===== src/rtl/e_stage_reg.sv =====
// e_stage_reg: decode-to-execute pipeline register with bubble and async clear.
// Ports:
//   clk, reset (async, active-high)
//   E_bubble (loads an all-zero NOP instead of the D inputs)
//   D_op, D_func, D_valC, d_valA, d_valB, d_dstE, d_dstM, d_srcA, d_srcB (decode stage inputs)
//   E_op, E_func, E_valC, E_valA, E_valB, E_dstE, E_dstM, E_srcA, E_srcB (registered outputs)
module e_stage_reg (
   output logic [5:0]  E_op,
   output logic [5:0]  E_func,
   output logic [31:0] E_valC,
   output logic [31:0] E_valA,
   output logic [31:0] E_valB,
   output logic [4:0]  E_dstE,
   output logic [4:0]  E_dstM,
   output logic [4:0]  E_srcA,
   output logic [4:0]  E_srcB,
   input  logic        clk,
   input  logic        E_bubble,
   input  logic [5:0]  D_op,
   input  logic [5:0]  D_func,
   input  logic [31:0] D_valC,
   input  logic [31:0] d_valA,
   input  logic [31:0] d_valB,
   input  logic [4:0]  d_dstE,
   input  logic [4:0]  d_dstM,
   input  logic [4:0]  d_srcA,
   input  logic [4:0]  d_srcB,
   input  logic        reset
);

   logic [5:0]  r_op;
   logic [5:0]  r_func;
   logic [31:0] r_valC;
   logic [31:0] r_valA;
   logic [31:0] r_valB;
   logic [4:0]  r_dstE;
   logic [4:0]  r_dstM;
   logic [4:0]  r_srcA;
   logic [4:0]  r_srcB;

   // The NOP is all-zero: sll $0,$0,0 with $0 specifiers, so no
   // writeback and no forwarding match downstream.
   always_ff @(posedge clk or posedge reset) begin
      if (reset) begin
         r_op   <= '0;
         r_func <= '0;
         r_valC <= '0;
         r_valA <= '0;
         r_valB <= '0;
         r_dstE <= '0;
         r_dstM <= '0;
         r_srcA <= '0;
         r_srcB <= '0;
      end else if (E_bubble) begin
         r_op   <= '0;
         r_func <= '0;
         r_valC <= '0;
         r_valA <= '0;
         r_valB <= '0;
         r_dstE <= '0;
         r_dstM <= '0;
         r_srcA <= '0;
         r_srcB <= '0;
      end else begin
         r_op   <= D_op;
         r_func <= D_func;
         r_valC <= D_valC;
         r_valA <= d_valA;
         r_valB <= d_valB;
         r_dstE <= d_dstE;
         r_dstM <= d_dstM;
         r_srcA <= d_srcA;
         r_srcB <= d_srcB;
      end
   end

   assign E_op   = r_op;
   assign E_func = r_func;
   assign E_valC = r_valC;
   assign E_valA = r_valA;
   assign E_valB = r_valB;
   assign E_dstE = r_dstE;
   assign E_dstM = r_dstM;
   assign E_srcA = r_srcA;
   assign E_srcB = r_srcB;

endmodule


===== config.mk =====
export PLATFORM = ihp-sg13g2
export DESIGN_NAME = e_stage_reg
export DESIGN_NICKNAME = d
export VERILOG_FILES = /design/src/rtl/e_stage_reg.sv
export SDC_FILE = /design/constraint.sdc
export NUM_CORES = 1
export LEC_CHECK = 0
export ABC_AREA = 1
export BUFFER_PORTS_ARGS = -buffer_cell sg13g2_buf_2
export CORE_ASPECT_RATIO = 1.25
export CORE_MARGIN = 20
export CORE_UTILIZATION = 40
export DETAILED_ROUTE_END_ITERATION = 10
export GPL_ROUTABILITY_DRIVEN = 0
export GPL_TIMING_DRIVEN = 1
export MAX_ROUTING_LAYER = Metal4
export PLACE_DENSITY = 0.72
export SLEW_MARGIN = 10
export SYNTH_ARGS = -nofsm -noshare
export SYNTH_HDL_FRONTEND = slang
export SYNTH_SLANG_ARGS = --single-unit

===== constraint.sdc =====
create_clock -name clk -period 7.55 [get_ports clk]
set_clock_uncertainty 0.05 [all_clocks]
set_input_delay 1.51 -clock clk [delete_from_list [all_inputs] [get_ports clk]]
set_output_delay 1.51 -clock clk [all_outputs]
set_load 0.03 [all_outputs]

Yosys cells after proc, flatten, opt, wreduce, memory -nomap -nowiden:

Cells that the tools add are included.
W data, S select, Z words.

* output and inout bits: 128
* word-level logic and storage cells: 18
* input bits: 131
* bits in registers: 128

* mux-type cells: 9

Operators by type and width (count)
* $mux W32: 3
* $mux W5: 4
* $mux W6: 2

Longest topological paths before layout:

Gate-level depths: netlist of the first run.

* word-level depth: 1
* gate-level depth with buffers: 3
* mapped depth without buffers: 2

Worst setup path before layout of the first run:

OpenSTA, ideal clock, no wires.

* kind: input port to flip-flop
* from: input port E_bubble
* to: register r_dstE[0] (netlist: E_dstE[0])
* path buffers: 2
* required time: 7381 ps
* setup time: 119 ps
* slack: 5675 ps
* arrival: 1705 ps
* stages on the path: 3
* cells stage by stage: buf_16 > buf_8 > nor2_1

* word-level cells in the longest chain between the ends: 1

RTL lines
* start, declared: RTL line 18 `input logic E_bubble,`
* $mux W5: RTL line 54 `end else if (E_bubble) begin`
* end signal, assigned: RTL line 70 `r_dstE <= d_dstE;`
* end, declared: RTL line 36 `logic [4:0] r_dstE;`

Every way passes these cells.

==> flow_metrics.env, run 1 <==
export IMPL_min_to="E_valC[13]$_DFF_PP0_"
export IMPL_syn_area_per_cell_sq_um=20.7
export IMPL_grt_pass1_vias=3662
export IMPL_antenna_cells=0
export IMPL_drv_fanout=1
export IMPL_fp_dieH_um=201
export IMPL_cp_end_kind="asynchronous set/reset pin"
export IMPL_cts_tree="done"
export IMPL_nNetsFinal=864
export IMPL_dp_cells=682
export IMPL_ctsHoldBuffers=0
export IMPL_metal2_length_um=10400
export IMPL_cts_resized_gates=0
export IMPL_start_kind="input pin"
export IMPL_cp_required_ns=7.67
export IMPL_drc=0
export IMPL_finalSetupTns_ns=0
export IMPL_timing_max_cap_violations=0
export IMPL_fmax_mhz=365
export IMPL_yosys_cell_types_count=5
export IMPL_synthTopCellsByArea="dfrbpq_1, nor2_1, inv_1"
export IMPL_routed_wirelength_um=19400
export IMPL_tightest_slew_ns=0.224
export IMPL_status="finished, violations left"
export IMPL_fp_row_count=41
export IMPL_slew_violations=0
export IMPL_core_sq_um=19900
export IMPL_hpwl_um=16000
export IMPL_hp_start="D_valC[13]"
export IMPL_initial_core_util_pct=41.6
export IMPL_via_per_inst=4.60
export IMPL_p_leak_nw=587
export IMPL_dr_wl_metal4_um=42
export IMPL_final_cells=731
export IMPL_htreeDepth=5
export IMPL_io_buffers=258
export IMPL_die_area_sq_um=33800
export IMPL_setup_violations_final=0
export IMPL_syn_to_final_growth_pct=45.7
export IMPL_drtPass1Iterations=4
export IMPL_netlist_area_sq_um=8250
export IMPL_clkSinkCount=128
export IMPL_whs_ns=1.25
export IMPL_synth_top_area_share_pct=76.0
export IMPL_peakVddDrop_mv=3.24
export IMPL_worstSetupPathType="input pin to asynchronous set/reset pin"
export IMPL_synth_top_cell_by_area="dfrbpq_1"
export IMPL_synth_seq_area_share_pct=76.0
export IMPL_syn_nets=530
export IMPL_clk_pin_slew_ns=0.02
export IMPL_relSlewSlack_pct=91.1
export IMPL_worst_path_max_fanout=8
export IMPL_min_path_type="input pin to flip-flop"
export IMPL_metal3_length_um=8950
export IMPL_syn_inst=399
export IMPL_cts_setup_buffers=0
export IMPL_taps=0
export IMPL_antenna_left=0
export IMPL_synth_seq_cells=128
export IMPL_rsz0062_at_grt="false"
export IMPL_antenna_found_initial=0
export IMPL_cts_buffers=49
export IMPL_dr_total_vias=3364
export IMPL_arrival_ns=2.86
export IMPL_finalHoldViolCount=0
export IMPL_grt_max_degree=17
export IMPL_overflow=0
export IMPL_pin_count=259
export IMPL_final_period_utilization_pct=36.3
export IMPL_grt_usage_pct=10.8
export IMPL_grt_first_pass_wirelength_um=28100
export IMPL_power_density_nw_per_um2=161
export IMPL_hold_depth=3
export IMPL_drt_iter0_markers=65
export IMPL_violations="fanout limit"
export IMPL_p_total_mw=1.94
export IMPL_layout_min_cycle_time_ns=2.74
export IMPL_wl_per_cell_um=26.6
export IMPL_root_buffer="buf_8"
export IMPL_die_w_um=168
export IMPL_cts_buffer_depth=3
export IMPL_layout_drive_gt1_share_pct=42.0
export IMPL_yosysWarnings=1
metal layers:
layer	GRT usage [%]	vias to the layer above	part of all wire, %
Metal5	-	-	0
Metal4	0	0	0.22
Metal3	12.7	12	46
Metal2	19.1	1493	54
Metal1	-	1859	-
power by group:
part / switching [mW] / total, mW / internal, mW
registers: 0.00567 / 0.957 / 0.951
logic: 0.0726 / 0.117 / 0.0442
clock network: 0.238 / 0.865 / 0.626
stage by stage:
stage                     setup slack, ns  util, %  cell area, sq um
after global routing                 4.69     60.6             12000
after CTS                            4.78     60.6             12000
final                                4.81     60.6             12000
after detailed placement             4.43     53.0             10500
after floorplan                      3.59        -              8250
after global placement               4.48     53.0             10500
final cells by class:
cell class              count  area (sq um)
clock buffers              49          1500
fillers                  1018          7830
inverters                 129           702
multi-input cells         128           929
flip-flops and latches    128          6270
repair buffers            297          2620
sequential cells by signal, indices dropped and copies added (netlist names):
name / flops
E_valA: 32
E_op: 6
E_dstE: 5
E_dstM: 5
E_valC: 32
E_valB: 32
E_srcB: 5
E_func: 6
E_srcA: 5
cell usage in the layout, fill, tap and decap left out:
master / Yosys / final
buf_2: 0 / 258
inv_1: 129 / 129
dfrbpq_1: 128 / 128
nor2_1: 128 / 128
buf_1: 0 / 39
buf_8: 13 / 33
buf_16: 1 / 16
worst max path at each step:
stage	end	start
finish	E_valC[9]$_DFF_PP0_	reset
global route	E_valC[9]$_DFF_PP0_	reset
CTS	E_valC[7]$_DFF_PP0_	reset
detailed placement	E_valC[14]$_DFF_PP0_	reset
global placement	E_valC[14]$_DFF_PP0_	reset
floorplan	E_dstE[0]$_DFF_PP0_	reset
critical path, cell delays in order:
cell   delay [ns]
buf_2        0.06
inv_1        0.10
buf_1        0.17
buf_1        0.18
buf_1        0.17
buf_1        0.18
buf_1        0.24
buf_1        0.26
cells in the mapped netlist:
master	count
buf_16	1
dfrbpq_1	128
inv_1	129
nor2_1	128
buf_8	13
cell families after synthesis:
group / after synthesis / synth area share (%)
AND/OR/NAND/NOR: 128 / 11.3
buffers and inverters: 143 / 12.8
flip-flops: 128 / 76.0
No activity file was read; power rests on OpenSTA's default activity.
==> run 2, diff against run 1 <==
--- a/config.mk
+++ b/config.mk
@@ -14,7 +14,7 @@
 export GPL_ROUTABILITY_DRIVEN = 0
 export GPL_TIMING_DRIVEN = 1
 export MAX_ROUTING_LAYER = Metal4
-export PLACE_DENSITY = 0.72
+export PLACE_DENSITY = 0.75
 export SLEW_MARGIN = 10
 export SYNTH_ARGS = -nofsm -noshare
 export SYNTH_HDL_FRONTEND = slang
==> constraint.sdc (replaced) <==
create_clock -name clk -period 2.3 [get_ports clk]
set_clock_uncertainty 0.05 [all_clocks]
set_input_delay 0.46 -clock clk [delete_from_list [all_inputs] [get_ports clk]]
set_output_delay 0.46 -clock clk [all_outputs]
set_load 0.03 [all_outputs]
==> run 2 against run 1 <==
  * The run still ends with fanout limit unresolved
  * Cell count stayed put
  * Count of clock-buffer cells in the layout did not move
  * Design area grew 0.11%
  * Clock power rose to 3.3 times the previous value
  * Critical path type is now flip-flop to primary output
  * Setup slack lost 3.7 ns
  * Wire length grew 3.7%
  * Total power increased to 3.3 times the previous value
  * First-iteration DRC count grew 52%
  * Sequential cell count stayed put
  * Worst hold slack lost 1.1 ns
==> flow_metrics.env, run 2 (same netlist as run 1, synthesis figures left out) <==
export IMPL_cts_buffers=49
export IMPL_grt_usage_pct=11.2
export IMPL_timing_max_cap_violations=0
export IMPL_taps=0
export IMPL_die_w_um=168
export IMPL_initial_core_util_pct=41.6
export IMPL_dpl_cell_area_sq_um=10500
export IMPL_layout_commonest_cell="buf_2"
export IMPL_power_density_nw_per_um2=529
export IMPL_die_area_sq_um=33800
export IMPL_fp_dieH_um=201
export IMPL_path_delay_family="flip-flops"
export IMPL_cp_required_ns=1.79
export IMPL_htreeDepth=5
export IMPL_cp_end_kind="primary output"
export IMPL_wl_per_cell_um=27.6
export IMPL_status="finished, violations left"
export IMPL_tightest_slew_ns=0.229
export IMPL_antenna_left=0
export IMPL_fp_row_count=41
export IMPL_core_sq_um=19900
export IMPL_nNetsFinal=864
export IMPL_grt_max_degree=17
export IMPL_clkSinkCount=128
export IMPL_dr_total_vias=3381
export IMPL_drc=0
export IMPL_clk_pin_slew_ns=0.02
export IMPL_io_buffers=258
export IMPL_cts_resized_gates=0
export IMPL_slowest_delay_ns=0.18
export IMPL_relSlewSlack_pct=90.9
export IMPL_arrival_ns=0.66
export IMPL_fin_area_sq_um=12000
export IMPL_rsz0062_at_grt="false"
export IMPL_peakVddDrop_mv=7.14
export IMPL_drtPass1Iterations=4
export IMPL_cp_slowest_cell="dfrbpq_1"
export IMPL_layout_min_cycle_time_ns=1.17
export IMPL_via_per_inst=4.63
export IMPL_start_kind="flip-flop"
export IMPL_path_cells="buf_2"
export IMPL_fmax_mhz=853
export IMPL_syn_to_final_growth_pct=45.9
export IMPL_min_path_type="input pin to flip-flop"
export IMPL_ctsHoldBuffers=0
export IMPL_grt_first_pass_wirelength_um=28800
export IMPL_antenna_cells=0
export IMPL_overflow=0
export IMPL_cts_setup_buffers=0
export IMPL_pin_count=259
export IMPL_slew_violations=0
export IMPL_final_period_utilization_pct=50.9
export IMPL_hpwl_um=16500
export IMPL_drv_fanout=1
export IMPL_violations="fanout limit"
export IMPL_worst_path_max_fanout=1
export IMPL_cts_tree="done"
export IMPL_routed_wirelength_um=20100
export IMPL_cts_buffer_depth=3
export IMPL_worstSetupPathType="flip-flop to primary output"
export IMPL_p_leak_nw=591
export IMPL_finalSetupTns_ns=0
export IMPL_finalHoldViolCount=0
export IMPL_antenna_found_initial=0
export IMPL_root_buffer="buf_8"
export IMPL_final_cell_mix="buf_2, dfrbpq_1, inv_1, nor2_1"
export IMPL_drt_iter0_markers=99
export IMPL_whs_ns=0.191
export IMPL_grt_pass1_vias=3718
export IMPL_setup_violations_final=0
export IMPL_layout_drive_gt1_share_pct=43.0
export IMPL_crit_buf_inv=1
[run 2: per-layer routing]
metal | routed length (um) | track usage, % | part of all wire [%] | vias up
Metal1 | - | - | - | 1867
Metal2 | 10900 | 19.9 | 54 | 1492
Metal3 | 9180 | 13.0 | 46 | 22
Metal4 | 75 | 0.0824 | 0.37 | 0
Metal5 | 0 | - | 0 | -
[run 2: per-stage QoR]
step	setup WS [ns]	util (%)	std cells	power (mW)
after CTS	1.10	60.6	731	6.42
after detailed placement	0.882	53.1	682	3.55
after floorplan	0.461	-	399	3.37
final	1.13	60.6	731	6.37
after global placement	0.946	53.1	682	3.54
after global routing	1.08	60.6	731	6.56
[run 2: layout make-up]
type                    instances  area, sq um
fillers                       996         7820
clock buffers                  49         1500
repair buffers                297         2630
flip-flops and latches        128         6270
inverters                     129          704
multi-input cells             128          929
[run 2: report_power, final]
part	internal, mW	switching, mW
registers	3.12	0.0194
clock network	2.06	0.789
logic	0.146	0.241
total	5.32	1.05
[run 2: worst paths after layout]
kind | cells after the start | end | slack [ns] | startpoint
min | 3 | E_srcB[1]$_DFF_PP0_ | 0.19 | d_srcB[1]
max in group asynchronous | 5 | E_valA[5]$_DFF_PP0_ | 1.24 | reset
max | 1 | E_valC[1] | 1.13 | E_valC[1]$_DFF_PP0_
min in group asynchronous | 2 | E_srcA[4]$_DFF_PP0_ | 0.32 | reset
==> run 3, diff against run 2 <==
==> constraint.sdc (replaced) <==
create_clock -name clk -period 0.95 [get_ports clk]
set_clock_uncertainty 0.05 [all_clocks]
set_input_delay 0.19 -clock clk [delete_from_list [all_inputs] [get_ports clk]]
set_output_delay 0.19 -clock clk [all_outputs]
set_load 0.03 [all_outputs]
==> run 3 against run 2 <==
  * The run still ends with fanout limit unresolved
  * Sequential share of layout area fell by 8.6 points
  * Critical path depth unchanged
  * Worst hold slack got worse by 0.11 ns
  * Setup slack worse by 1.1 ns
  * Total power is 150% higher
  * Wire length rose by 24%
  * Global-route usage increased by 2.6 points
  * Via count up 26%
  * Critical endpoint is now E_valB[21]
  * Largest cell class unchanged
  * Largest power group unchanged
==> flow_metrics.env, run 3 (same netlist as run 1, synthesis figures left out) <==
export IMPL_arrival_ns=0.67
export IMPL_grt_max_degree=17
export IMPL_grt_first_pass_wirelength_um=35900
export IMPL_antenna_left=0
export IMPL_timing_max_cap_violations=0
export IMPL_fp_row_count=41
export IMPL_antenna_found_initial=0
export IMPL_final_cell_mix="buf_2, dlygate4sd3_1, dfrbpq_1, inv_1, nor2_1"
export IMPL_drt_iter0_markers=215
export IMPL_violations="fanout limit"
export IMPL_worst_path_max_fanout=1
export IMPL_power_density_nw_per_um2=1100
export IMPL_wl_per_cell_um=28.7
export IMPL_p_total_mw=15.9
export IMPL_antenna_cells=0
export IMPL_finalSetupTns_ns=0
export IMPL_pin_count=259
export IMPL_fp_dieH_um=201
export IMPL_rsz0062_at_grt="false"
export IMPL_fmax_mhz=1100
export IMPL_layout_min_cycle_time_ns=0.909
export IMPL_path_cells="buf_2"
export IMPL_cts_buffer_depth=3
export IMPL_p_leak_nw=517
export IMPL_cp_slowest_cell="dfrbpq_1"
export IMPL_grt_pass1_vias=4394
export IMPL_root_buffer="buf_8"
export IMPL_worstSetupPathType="flip-flop to primary output"
export IMPL_drc=0
export IMPL_dr_total_vias=4261
export IMPL_taps=0
export IMPL_cts_tree="done"
export IMPL_crit_buf_inv=1
export IMPL_io_buffers=258
export IMPL_final_period_utilization_pct=95.7
export IMPL_tightest_slew_ns=0.178
export IMPL_relSlewSlack_pct=92.9
export IMPL_setup_violations_final=0
export IMPL_start_kind="flip-flop"
export IMPL_nNetsFinal=1003
export IMPL_slew_violations=0
export IMPL_via_per_inst=4.90
export IMPL_whs_ns=0.0850
export IMPL_min_path_type="input pin to flip-flop"
export IMPL_overflow=0
export IMPL_htreeDepth=5
export IMPL_hpwl_um=16300
export IMPL_layout_commonest_cell="buf_2"
export IMPL_peakVddDrop_mv=14.6
export IMPL_die_w_um=168
export IMPL_clkSinkCount=128
export IMPL_cp_required_ns=0.71
export IMPL_layout_drive_gt1_share_pct=38.5
export IMPL_cts_setup_buffers=0
export IMPL_initial_core_util_pct=41.6
export IMPL_drv_fanout=1
export IMPL_startpoint="E_valB[21]$_DFF_PP0_"
export IMPL_cp_end_kind="primary output"
export IMPL_path_delay_family="flip-flops"
export IMPL_cts_buffers=49
export IMPL_routed_wirelength_um=25000
export IMPL_drtPass1Iterations=4
export IMPL_grt_usage_pct=13.8
export IMPL_syn_to_final_growth_pct=75.0
export IMPL_finalHoldViolCount=0
export IMPL_cp_num_cells=1
export IMPL_crit_end="E_valB[21]"
export IMPL_fillers=741
export IMPL_slowest_delay_ns=0.19
export IMPL_status="finished, violations left"
export IMPL_clk_pin_slew_ns=0.02
export IMPL_core_sq_um=19900
export IMPL_die_area_sq_um=33800
[run 3: power by group]
part           switching [mW]  internal [mW]  total (mW)
Combinational           0.673          0.688        1.36
Sequential             0.0478           7.56        7.61
Clock                    1.94           4.98        6.91
[run 3: cell type report]
cell class | instances | area [sq um] | share of cell area [%]
flip-flops and latches | 128 | 6270 | 43.4
repair buffers | 436 | 5020 | 34.8
clock buffers | 49 | 1500 | 10.4
multi-input cells | 128 | 929 | 6.43
inverters | 129 | 715 | 4.95
[run 3: per-stage QoR]
step	utilization, %	setup slack [ns]	instances	cell area [sq um]
floorplan	-	0.255	399	8270
global placement	54.5	0.136	691	10800
detailed placement	54.5	0.103	692	10800
CTS	72.7	0.0290	870	14400
global route	72.7	0.00377	870	14400
finish	72.7	0.0412	870	14400
[run 3: timing repair]
| action | CTS | global route |
|---|---|---|
| resized for setup | 0 | 0 |
| hold buffers | 129 | 0 |
| hold endpoints to repair | 128 | 0 |
[run 3: worst min path at each step]
stage	start	to	slack, ns	depth (start not counted)
4_1_cts	E_bubble	E_valB[17]$_DFF_PP0_	0.07	4
3_3_place_gp	d_valB[20]	E_valB[20]$_DFF_PP0_	0.28	3
2_1_floorplan	d_dstE[0]	E_dstE[0]$_DFF_PP0_	0.22	2
6_report	E_bubble	E_valB[17]$_DFF_PP0_	0.09	4
5_1_grt	E_bubble	E_valB[17]$_DFF_PP0_	0.08	4
3_5_place_dp	d_valB[20]	E_valB[20]$_DFF_PP0_	0.29	3
[run 3: routing by layer]
metal	vias up	GRT usage [%]	wire length (um)
Metal1	2140	-	-
Metal2	1992	27.1	14200
Metal3	129	13.7	9900
Metal4	0	0.687	929
Metal5	-	-	0
